### src/rtl/ping_pong_pkg.sv
// ============================================================================
// ping_pong_pkg : shared types and constants for the two-ball ping-pong model
// Revision: 1.0
// ============================================================================
`default_nettype none

package ping_pong_pkg;

    typedef enum logic {
        ACT_HIT  = 1'b0,
        ACT_IDLE = 1'b1
    } action_type;

    typedef enum logic [1:0] {
        PS_HIT          = 2'd0,
        PS_WAIT_GOING   = 2'd1,
        PS_WAIT_COMING  = 2'd2
    } player_status;

    typedef enum logic [1:0] {
        BALL_TO_A = 2'd0,
        BALL_TO_B = 2'd1,
        BALL_OUT  = 2'd2
    } ball_status;

    typedef enum logic [1:0] {
        PH_RALLY2 = 2'd0,
        PH_RALLY1 = 2'd1,
        PH_FAULT  = 2'd2
    } ref_phase;

    localparam logic [2:0] ERR_NONE      = 3'd0;
    localparam logic [2:0] ERR_BAD_ENC   = 3'd1;
    localparam logic [2:0] ERR_BOTH_OUT  = 3'd2;
    localparam logic [2:0] ERR_REENTRY   = 3'd3;
    localparam logic [2:0] ERR_WAIT_GOING_INCOMING = 3'd4;
    localparam logic [2:0] ERR_STALL     = 3'd5;

    localparam logic [1:0] DROP_NONE  = 2'd0;
    localparam logic [1:0] DROP_BALL1 = 2'd1;
    localparam logic [1:0] DROP_BALL2 = 2'd2;

    // causes[0] is the highest-priority cause (code 1)
    function automatic logic [2:0] first_fault(input logic [4:0] causes);
        logic [2:0] code;
        code = ERR_NONE;
        for (int i = 4; i >= 0; i--) begin
            if (causes[i]) code = 3'(i + 1);
        end
        return code;
    endfunction

endpackage

`default_nettype wire

### src/rtl/sat_counter.sv
// ============================================================================
// sat_counter : saturating up-counter with synchronous clear and freeze
// Revision: 1.0
// ============================================================================
`default_nettype none

module sat_counter #(
    parameter int W   = 8,
    parameter int MAX = 255
) (
    input  logic         clk,
    input  logic         rst_n,
    input  logic         inc,
    input  logic         clr,
    input  logic         hold,
    output logic [W-1:0] count
);

    localparam logic [W-1:0] c_max = W'(MAX);

    logic [W-1:0] r_count;

    // hold dominates clear so a frozen counter cannot be disturbed
    always_ff @(posedge clk) begin
        if (!rst_n) begin
            r_count <= '0;
        end else if (hold) begin
            r_count <= r_count;
        end else if (clr) begin
            r_count <= '0;
        end else if (inc && (r_count != c_max)) begin
            r_count <= r_count + 1'b1;
        end
    end

    assign count = r_count;

endmodule

`default_nettype wire

### src/rtl/ping_pong_referee.sv
// ============================================================================
// ping_pong_referee : game-phase tracker, hit counters and sticky fault latch
// Revision: 1.0
// ============================================================================
`default_nettype none

module ping_pong_referee
    import ping_pong_pkg::*;
#(
    parameter int CNT_W     = 8,
    parameter int STALL_MAX = 15
) (
    input  logic             clk,
    input  logic             rst_n,
    input  logic             action_a,
    input  logic             action_b,
    input  logic [1:0]       state_a,
    input  logic [1:0]       state_b,
    input  logic [1:0]       state_ball_1,
    input  logic [1:0]       state_ball_2,
    output logic [1:0]       phase,
    output logic [1:0]       dropped_ball,
    output logic [CNT_W-1:0] hits_a,
    output logic [CNT_W-1:0] hits_b,
    output logic             err,
    output logic [2:0]       err_code
);

    localparam int              STALL_W      = $clog2(STALL_MAX + 1);
    localparam logic [STALL_W-1:0] c_stall_last = STALL_W'(STALL_MAX - 1);

    ref_phase     r_phase;
    ref_phase     w_phase_nxt;
    logic [1:0]   r_dropped;
    logic [1:0]   w_dropped_nxt;
    logic [2:0]   r_err_code;
    logic [2:0]   w_err_code_nxt;

    logic               w_hit_a;
    logic               w_hit_b;
    logic               w_any_hit;
    logic               w_frozen;
    logic [STALL_W-1:0] w_stall_cnt;
    logic               w_b1_out;
    logic               w_b2_out;
    logic [4:0]         w_causes;
    logic               w_fault;

    assign w_hit_a   = (action_a == ACT_HIT);
    assign w_hit_b   = (action_b == ACT_HIT);
    assign w_any_hit = w_hit_a || w_hit_b;
    assign w_frozen  = (r_phase == PH_FAULT);
    assign w_b1_out  = (state_ball_1 == BALL_OUT);
    assign w_b2_out  = (state_ball_2 == BALL_OUT);

    sat_counter #(.W(CNT_W), .MAX((2 ** CNT_W) - 1)) u_hits_a (
        .clk(clk), .rst_n(rst_n), .inc(w_hit_a), .clr(1'b0), .hold(w_frozen), .count(hits_a)
    );

    sat_counter #(.W(CNT_W), .MAX((2 ** CNT_W) - 1)) u_hits_b (
        .clk(clk), .rst_n(rst_n), .inc(w_hit_b), .clr(1'b0), .hold(w_frozen), .count(hits_b)
    );

    sat_counter #(.W(STALL_W), .MAX(STALL_MAX)) u_stall (
        .clk(clk), .rst_n(rst_n), .inc(!w_any_hit), .clr(w_any_hit), .hold(w_frozen),
        .count(w_stall_cnt)
    );

    // Stall fires on the sample that would carry the counter to STALL_MAX
    assign w_causes[0] = (state_a == 2'd3) || (state_b == 2'd3) ||
                         (state_ball_1 == 2'd3) || (state_ball_2 == 2'd3);
    assign w_causes[1] = w_b1_out && w_b2_out;
    assign w_causes[2] = ((r_dropped == DROP_BALL1) && !w_b1_out) ||
                         ((r_dropped == DROP_BALL2) && !w_b2_out);
    assign w_causes[3] = ((state_a == PS_WAIT_GOING) &&
                          ((state_ball_1 == BALL_TO_A) || (state_ball_2 == BALL_TO_A))) ||
                         ((state_b == PS_WAIT_GOING) &&
                          ((state_ball_1 == BALL_TO_B) || (state_ball_2 == BALL_TO_B)));
    assign w_causes[4] = !w_any_hit && (w_stall_cnt >= c_stall_last);
    assign w_fault     = |w_causes;

    always_ff @(posedge clk) begin
        if (!rst_n) begin
            r_phase    <= PH_RALLY2;
            r_dropped  <= DROP_NONE;
            r_err_code <= ERR_NONE;
        end else begin
            r_phase    <= w_phase_nxt;
            r_dropped  <= w_dropped_nxt;
            r_err_code <= w_err_code_nxt;
        end
    end

    always_comb begin
        w_phase_nxt    = r_phase;
        w_dropped_nxt  = r_dropped;
        w_err_code_nxt = r_err_code;
        case (r_phase)
            PH_RALLY2: begin
                if (w_b1_out != w_b2_out) begin
                    w_phase_nxt   = PH_RALLY1;
                    w_dropped_nxt = w_b1_out ? DROP_BALL1 : DROP_BALL2;
                end
                if (w_fault) begin
                    w_phase_nxt    = PH_FAULT;
                    w_err_code_nxt = first_fault(w_causes);
                end
            end
            PH_RALLY1: begin
                if (w_fault) begin
                    w_phase_nxt    = PH_FAULT;
                    w_err_code_nxt = first_fault(w_causes);
                end
            end
            PH_FAULT: begin
                w_phase_nxt = PH_FAULT;
            end
            default: begin
                w_phase_nxt = PH_FAULT;
            end
        endcase
    end

    assign phase        = r_phase;
    assign dropped_ball = r_dropped;
    assign err          = (r_phase == PH_FAULT);
    assign err_code     = r_err_code;

endmodule

`default_nettype wire
### config.mk
export PLATFORM = asap7
export DESIGN_NAME = ping_pong_referee
export DESIGN_NICKNAME = d
export VERILOG_FILES = /design/src/rtl/ping_pong_pkg.sv /design/src/rtl/sat_counter.sv /design/src/rtl/ping_pong_referee.sv
export SDC_FILE = /design/constraint.sdc
export NUM_CORES = 1
export LEC_CHECK = 0
export BUFFER_PORTS_ARGS = -buffer_cell BUFx3_ASAP7_75t_R
export CAP_MARGIN = 25
export CORE_MARGIN = 1
export CORE_UTILIZATION = 45
export CORNER = TC
export CTS_CLUSTER_DIAMETER = 25
export DETAILED_ROUTE_END_ITERATION = 16
export PLACE_DENSITY_LB_ADDON = 0.2
export RECOVER_POWER = 50
export SLEW_MARGIN = 20
export SYNTH_ARGS = -nofsm -noshare
export SYNTH_HDL_FRONTEND = slang
export SYNTH_HIERARCHICAL = 1
export SYNTH_MINIMUM_KEEP_SIZE = 0
export SYNTH_SLANG_ARGS = --single-unit
export TNS_END_PERCENT = 10
### constraint.sdc
# times in ps, capacitances in fF
create_clock -name clk -period 380 [get_ports clk]
set_input_delay 38 -clock clk [delete_from_list [all_inputs] [get_ports clk]]
set_output_delay 38 -clock clk [all_outputs]
set_load 2 [all_outputs]
==> metrics.md, run 1 <==
| Metric | Value |
|---|---|
| Synthesized area | 26.4 sq um |
| # H-tree levels | 1 |
| Nets | 265 |
| Top delay family on crit path | simple AND/OR/NAND/NOR gates |
| Layout area overhead | 15.9% |
| Slew Limit Fails | 0 |
| # diodes | 0 |
| DRT iter0 DRCs | 34 |
| Worst skew pair latency | 52 ps |
| Crit path buf inv count | 2 |
| Initial Utilization | 0.458 |
| Die height | 9.66 um |
| Crit Path Max Fanout | 16 |
| Worst vdd ir | 1.51 mV |
| Crit path launch type | register |
| Routed M4 length | 42 um |
| Yosys warning count | 35 |
| Crit-path cells | INVx1, AND2x2, INVx1, OA211x2, AND5x1, OA21x2 |
| Syn avg cell area | about 0.12 sq um |
| Postcts setup bufs | 0 |
| Multi-input combinational cell area | around 15 sq um |
| # rows | 28 |
| Top_reg_cell synth | DFFHQNx1 |
| Vias in the first global route | 1830 |
| Pin count of the biggest net entering global routing | 35 |
| Synth area leader | DFFHQNx1 |
| Post_cts resized | 0 |
| Hold Violations, Final | 0 |
| Seq/Total Area, Yosys | 0.299 |
| ANT nets after route | 0 |
| Clock slew seen by the registers of the worst setup and hold paths | 49 ps |
| Clock tree buffer depth | 2 |
| Crit-path most repeated cell | INVx1 |
| Post-layout min period | just over 300 ps |
| Fin area | 30.6 sq um |
| Clock root buffer | BUFx2 |
| Final GP Congestion | 0.534 |
| Max_cap viols | 0 |
| Top cell type's share of synthesized area | 0.299 |
| CTS tree | built |
| Router iterations before antenna repair | 3 |
| Total CTS buffers | 3 |
| Worst Reg2Reg Path Length in Cells | 6 |
| Fin Hold WS | 25.9 ps |
| Slowest cell on the critical path | DFFHQNx1 |
| Die area | approximately 93 sq um |
| Worst path setup slack after routing | slightly above 70 ps |
| Critical path arrival | 351 ps |
| GR Overflow Total | 0 |
| Power per cell area | 5500 nW/um^2 |
| Worst hold path stage count | 4 |
| Library cells used by synthesis | 39 |
| Max stage delay on crit path | roughly 77 ps |
| Vias per cell | around 6.6 |
| Final Cycle Share | 0.813 |
| FF+latch area | 7.87 sq um |
| Area after DPL | approximately 30 sq um |
| Total Wirelength | 479 um |
| CP Capture Type | register |
| Most frequent cells after synthesis | INVx1 (46), DFFHQNx1 (27), AND2x2 (13), OA21x2 (13), AND3x1 (11) |
| Async S/R FF share, synth | 0 |
| Setup violators final | 0 |
| Cts hold-fix bufs | 0 |
| Most frequent cell after synthesis | INVx1 |
| Wire per inst | 1.56 um |
| Layout cell share with drive strength beyond 1 | 0.337 |
| Routed length on M3 | 230 um |
| First-pass GRT wire length | 777 um |
| Clock sink count | 27 |
| Critical path class | register to register |
| Fillers | 336 |
| Synth area leaders | DFFHQNx1 (30%), INVx1 (7.6%), OA21x2 (5.0%) |
| CORE AREA | 57.6 sq um |
| Die width | about 9.7 um |
| LEAKAGE | 25.6 nW |
| Cells after synthesis | 216 |
| Total GRT Usage | 0.0646 |
| DP Worst Slack | approximately 86 ps |
| Port bufs | 35 |
| RSZ-0062 raised after global routing | no |
| Max-slew headroom | 0.717 |
| # DRC | 0 |
| WP data required | 423 ps |
| Vias | 2033 |
| DR top layer | M5 |
| Clock Skew | 5.06 ps |
| Num ports | 36 |
| #FFs+latches synth | 27 |
| Worst-margin pin slew | 90.5 ps |
| Fmax | 3240 MHz |
| Setup TNS | 0 ps |
| CP Depth | 6 |
| Hold Path Class | input port to register |
| Status | complete, no violations |
| Dpl hpwl | between 300 and 400 um |
| M2 wire length | ~200 um |
stage by stage:
| stage | total power, W | utilization | instances |
|---|---|---|---|
| floorplan | 0.000119 | - | 221 |
| global placement | 0.000127 | 0.529 | 304 |
| detailed placement | 0.000127 | 0.529 | 304 |
| CTS | 0.000170 | 0.537 | 308 |
| global route | 0.000172 | 0.531 | 308 |
| finish | 0.000168 | 0.531 | 308 |
logic make-up after synthesis:
| group | Yosys count | synth area share |
|---|---|---|
| XOR/XNOR | 1 | 0.00608 |
| AND/OR/NAND/NOR | 82 | 0.326 |
| AO/OA/AOI/OAI | 49 | 0.255 |
| other | 1 | 0.00166 |
| buffers and inverters | 56 | 0.113 |
| flip-flops | 27 | 0.299 |
worst min-delay path, stage by stage:
cell and delay [ps]:
BUFx3 15, NAND2x2 13, NAND2x1 15, AND3x1 19
sequential cells by signal, summed over array words and instances, names as in the netlist:
name and cells:
u_hits_a/count 8, u_hits_b/count 8, u_stall/count 4, err_code 3, dropped_ball 2, phase 2
cell usage in the layout, fill, tap and decap left out, drive strengths merged, types with 6 or more instances in the layout:
cell type | Yosys | layout
NAND2 | 6 | 6
AND3 | 11 | 11
AND4 | 13 | 13
AOI211 | 7 | 7
INV | 48 | 48
TIELO | 1 | 6
AND2 | 14 | 14
OR4 | 8 | 8
OR5 | 6 | 6
NOR2 | 7 | 7
OA21 | 13 | 13
AND5 | 6 | 6
DFFHQN | 27 | 27
BUF | 8 | 39
cell type report:
type	instances	area share
Timing Repair Buffer	35	0.0901
Tap cell	56	0.0534
Tie cell	6	0.00858
Inverter	48	0.0701
Multi-Input combinational cell	132	0.506
Clock buffer	4	0.0138
Sequential cell	27	0.258
per-layer routing:
layer / global-route usage / vias to the layer above
M3: 0.123 / 99
M4: 0.0259 / 17
M7: 0 / -
M6: 0 / 0
M2: 0.147 / 1077
M5: 0.0194 / 0
M1: - / 840
power breakdown:
| part | switching (W) | leakage, nW | internal (W) | total [W] |
|---|---|---|---|---|
| clock | 0.0000265 | 0.512 | 0.0000193 | 0.0000458 |
| combinational | 0.0000206 | 19.2 | 0.0000136 | 0.0000342 |
| sequential | 0.00000234 | 5.95 | 0.0000858 | 0.0000882 |
| total | 0.0000494 | 25.6 | 0.000119 | 0.000168 |
path summary, 6_finish.rpt:
path | from | endpoint | slack [ps]
worst min-delay path | action_a | u_stall/count[3] | 26
worst max register to register | phase[1] | u_hits_a/count[6] | 71
worst min register to register | u_hits_a/count[7] | u_hits_a/count[7] | 57
worst max-delay path | phase[1] | u_hits_a/count[6] | 71
Power figures use the tool's default switching activity.
==> inputs of run 2 (changes only) <==
==> constraint.sdc (replaced) <==
# times in ps, capacitances in fF
create_clock -name clk -period 251 [get_ports clk]
set_input_delay 25.1 -clock clk [delete_from_list [all_inputs] [get_ports clk]]
set_output_delay 25.1 -clock clk [all_outputs]
set_load 2 [all_outputs]
==> metrics.md, run 2 (synthesis gave the netlist of run 1 again) <==
| Metric | Value |
|---|---|
| Fmax | 4200 MHz (+30%) |
| Die width | 9.66 um (unchanged) |
| Most frequent cells in the layout | INVx1 (44), BUFx3 (29), DFFHQNx1 (27), BUFx2 (25), OA21x2 (13) |
| Die height | 9.66 um (unchanged) |
| Power per cell area | 8060 nW/um^2 (+46%) |
| CP Capture Type | register |
| Sequential Power Share | 0.511 (-0.013) |
| Max_cap viols | 0 (unchanged) |
| NetSw | 0.0000758 W (+53%) |
| Fin area | 32.1 sq um (+4.9%) |
| Worst Reg2Reg Path Length in Cells | 6 (unchanged) |
| Hold Path Class | input port to register |
| Total CTS buffers | 3 (unchanged) |
| Vias in the first global route | 2011 (+9.9%) |
| Total Wirelength | 486 um (+1.5%) |
| Worst hold path stage count | 2 (-2) |
| Router iterations before antenna repair | 3 (unchanged) |
| Most common cell after layout, fill and taps aside | INVx1 |
| Crit-path most repeated cell | INVx2 |
| Layout cell share with drive strength beyond 1 | 0.388 (+0.0508) |
| Final core occ | 0.557 (+0.0258) |
| Clock root buffer | BUFx2 |
| Vias per cell | 6.43 (-2.6%) |
| CORE AREA | 57.6 sq um (unchanged) |
| Area after DPL | 32.0 sq um (+4.9%) |
| # H-tree levels | 1 (unchanged) |
| Slew Limit Fails | 0 (unchanged) |
| Hold Violations, Final | 0 (unchanged) |
| Num ports | 36 (unchanged) |
| Reg-to-reg endpoint | u_hits_a/count[6] |
| GR Overflow Total | 0 (unchanged) |
| Worst-margin pin slew | 76.8 ps (-13.7 ps) |
| WP data required | 294 ps (-128 ps) |
| Nets | 281 (+6.0%) |
| Clock tree buffer depth | 2 (unchanged) |
| Layout area overhead | 21.6% |
| Critical path arrival | 281 ps (-70 ps) |
| Status | complete, no violations |
| Vias | 2083 (+2.5%) |
| Hold EP | u_hits_a/count[6] |
| Worst skew pair latency | 52 ps (about the same) |
| Post-layout min period | 238 ps (-71.0 ps) |
| RSZ-0062 raised after global routing | no |
| HP Start | rst_n |
| Pin count of the biggest net entering global routing | 19 (-46%) |
| LEAKAGE | 28.6 nW (+12%) |
| Switching share of total power | 0.293 (-0.000663) |
| Crit-path cells | INVx2, AND2x4, INVx2, OA211x2, AND5x1, OA21x2 |
| Max stage delay on crit path | 65 ps (-12 ps) |
| Clock share of power | 0.267 (-0.005) |
| Initial Utilization | 0.458 (unchanged) |
| Cts hold-fix bufs | 0 (unchanged) |
| Crit path buf inv count | 2 (unchanged) |
| ANT nets after route | 0 (unchanged) |
| Clock Skew | 5.45 ps (+0.392 ps) |
| # rows | 28 (unchanged) |
| Postcts setup bufs | 0 (unchanged) |
| Slowest cell on the critical path | DFFHQNx1 |
| Max-slew headroom | 0.760 (+0.0428) |
| Clock slew seen by the registers of the worst setup and hold paths | 49 ps (about the same) |
| Worst vdd ir | 2.47 mV (+63%) |
| Port bufs | 35 (unchanged) |
| Final Cycle Share | 0.948 (+0.135) |
| Setup violators final | 0 (unchanged) |
| Final GP Congestion | 0.535 (+0.22%) |
| First-pass GRT wire length | 823 um (+5.9%) |
| Setup slack, reg-to-reg | 13 ps (-58 ps) |
| Die area | 93.2 sq um (unchanged) |
| Setup TNS | 0 ps (unchanged) |
| Clock sink count | 27 (unchanged) |
| Critical path class | register to register |
| # diodes | 0 (unchanged) |
| # DRC | 0 (unchanged) |
| CTS tree | built |
| Int Power | 0.000183 W (+54%) |
| Top delay family on crit path | simple AND/OR/NAND/NOR gates |
| Crit path launch type | register |
| Post_cts resized | 0 (unchanged) |
| Wire per inst | 1.50 um (-3.5%) |
| FF-to-FF Start | phase[1] |
| Comb power frac | 0.222 (+0.019) |
| Crit Path Max Fanout | 12 (-4) |
| DRT iter0 DRCs | 8 (-76%) |
| Dpl hpwl | 384 um (+6.3%) |
| Total GRT Usage | 0.0679 (+0.00328) |
[run 2: power by group through the flow]
| stage | Combinational (W) | Sequential, W | Clock [W] |
|---|---|---|---|
| 2_1_floorplan | 0.0000428 | 0.000138 | 0 |
| 3_3_place_gp | 0.0000578 | 0.000138 | 0 |
| 3_5_place_dp | 0.0000580 | 0.000138 | 0 |
| 4_1_cts | 0.0000580 | 0.000132 | 0.0000693 |
| 5_1_grt | 0.0000601 | 0.000132 | 0.0000722 |
| 6_report | 0.0000572 | 0.000132 | 0.0000691 |
[run 2: cell type report]
| cell class | count | area [sq um] |
|---|---|---|
| fillers | 341 | 25.5 |
| multi-input cells | 132 | 15.5 |
| flip-flops and latches | 27 | 7.87 |
| repair buffers | 51 | 4.14 |
| inverters | 48 | 2.19 |
| well taps | 56 | 1.63 |
| clock buffers | 4 | 0.423 |
| tie cells | 6 | 0.262 |
[run 2: routing by layer]
layer	part of all wire	wire length (um)	vias to the layer above	track usage
M2	0.41	198	1105	0.150
M4	0.080	39	17	0.0245
M3	0.49	237	89	0.138
M7	0	0	-	0
M1	-	-	872	-
M6	0	0	0	0
M5	0.023	11	0	0.0175
[run 2: metrics by stage]
step / total power [W] / setup slack [ps] / instances / hold WS [ps]
floorplan: 0.000181 / -18.5 / 221 / 27.0
global placement: 0.000196 / 15.0 / 320 / 58.1
detailed placement: 0.000196 / 14.0 / 320 / 58.6
CTS: 0.000259 / 12.8 / 324 / 0.324
global route: 0.000265 / 7.34 / 324 / 2.09
finish: 0.000258 / 13.2 / 324 / 2.92
[run 2: worst max path at each step]
stage,startpoint,endpoint,slack [ps],depth (start not counted)
floorplan,phase[1],u_hits_a/count[2],-19,7
global placement,u_hits_a/count[3],u_hits_a/count[6],15,4
detailed placement,phase[1],u_hits_a/count[2],14,6
CTS,phase[1],u_hits_a/count[6],13,6
global route,phase[1],u_hits_a/count[6],7,6
finish,phase[1],u_hits_a/count[6],13,6
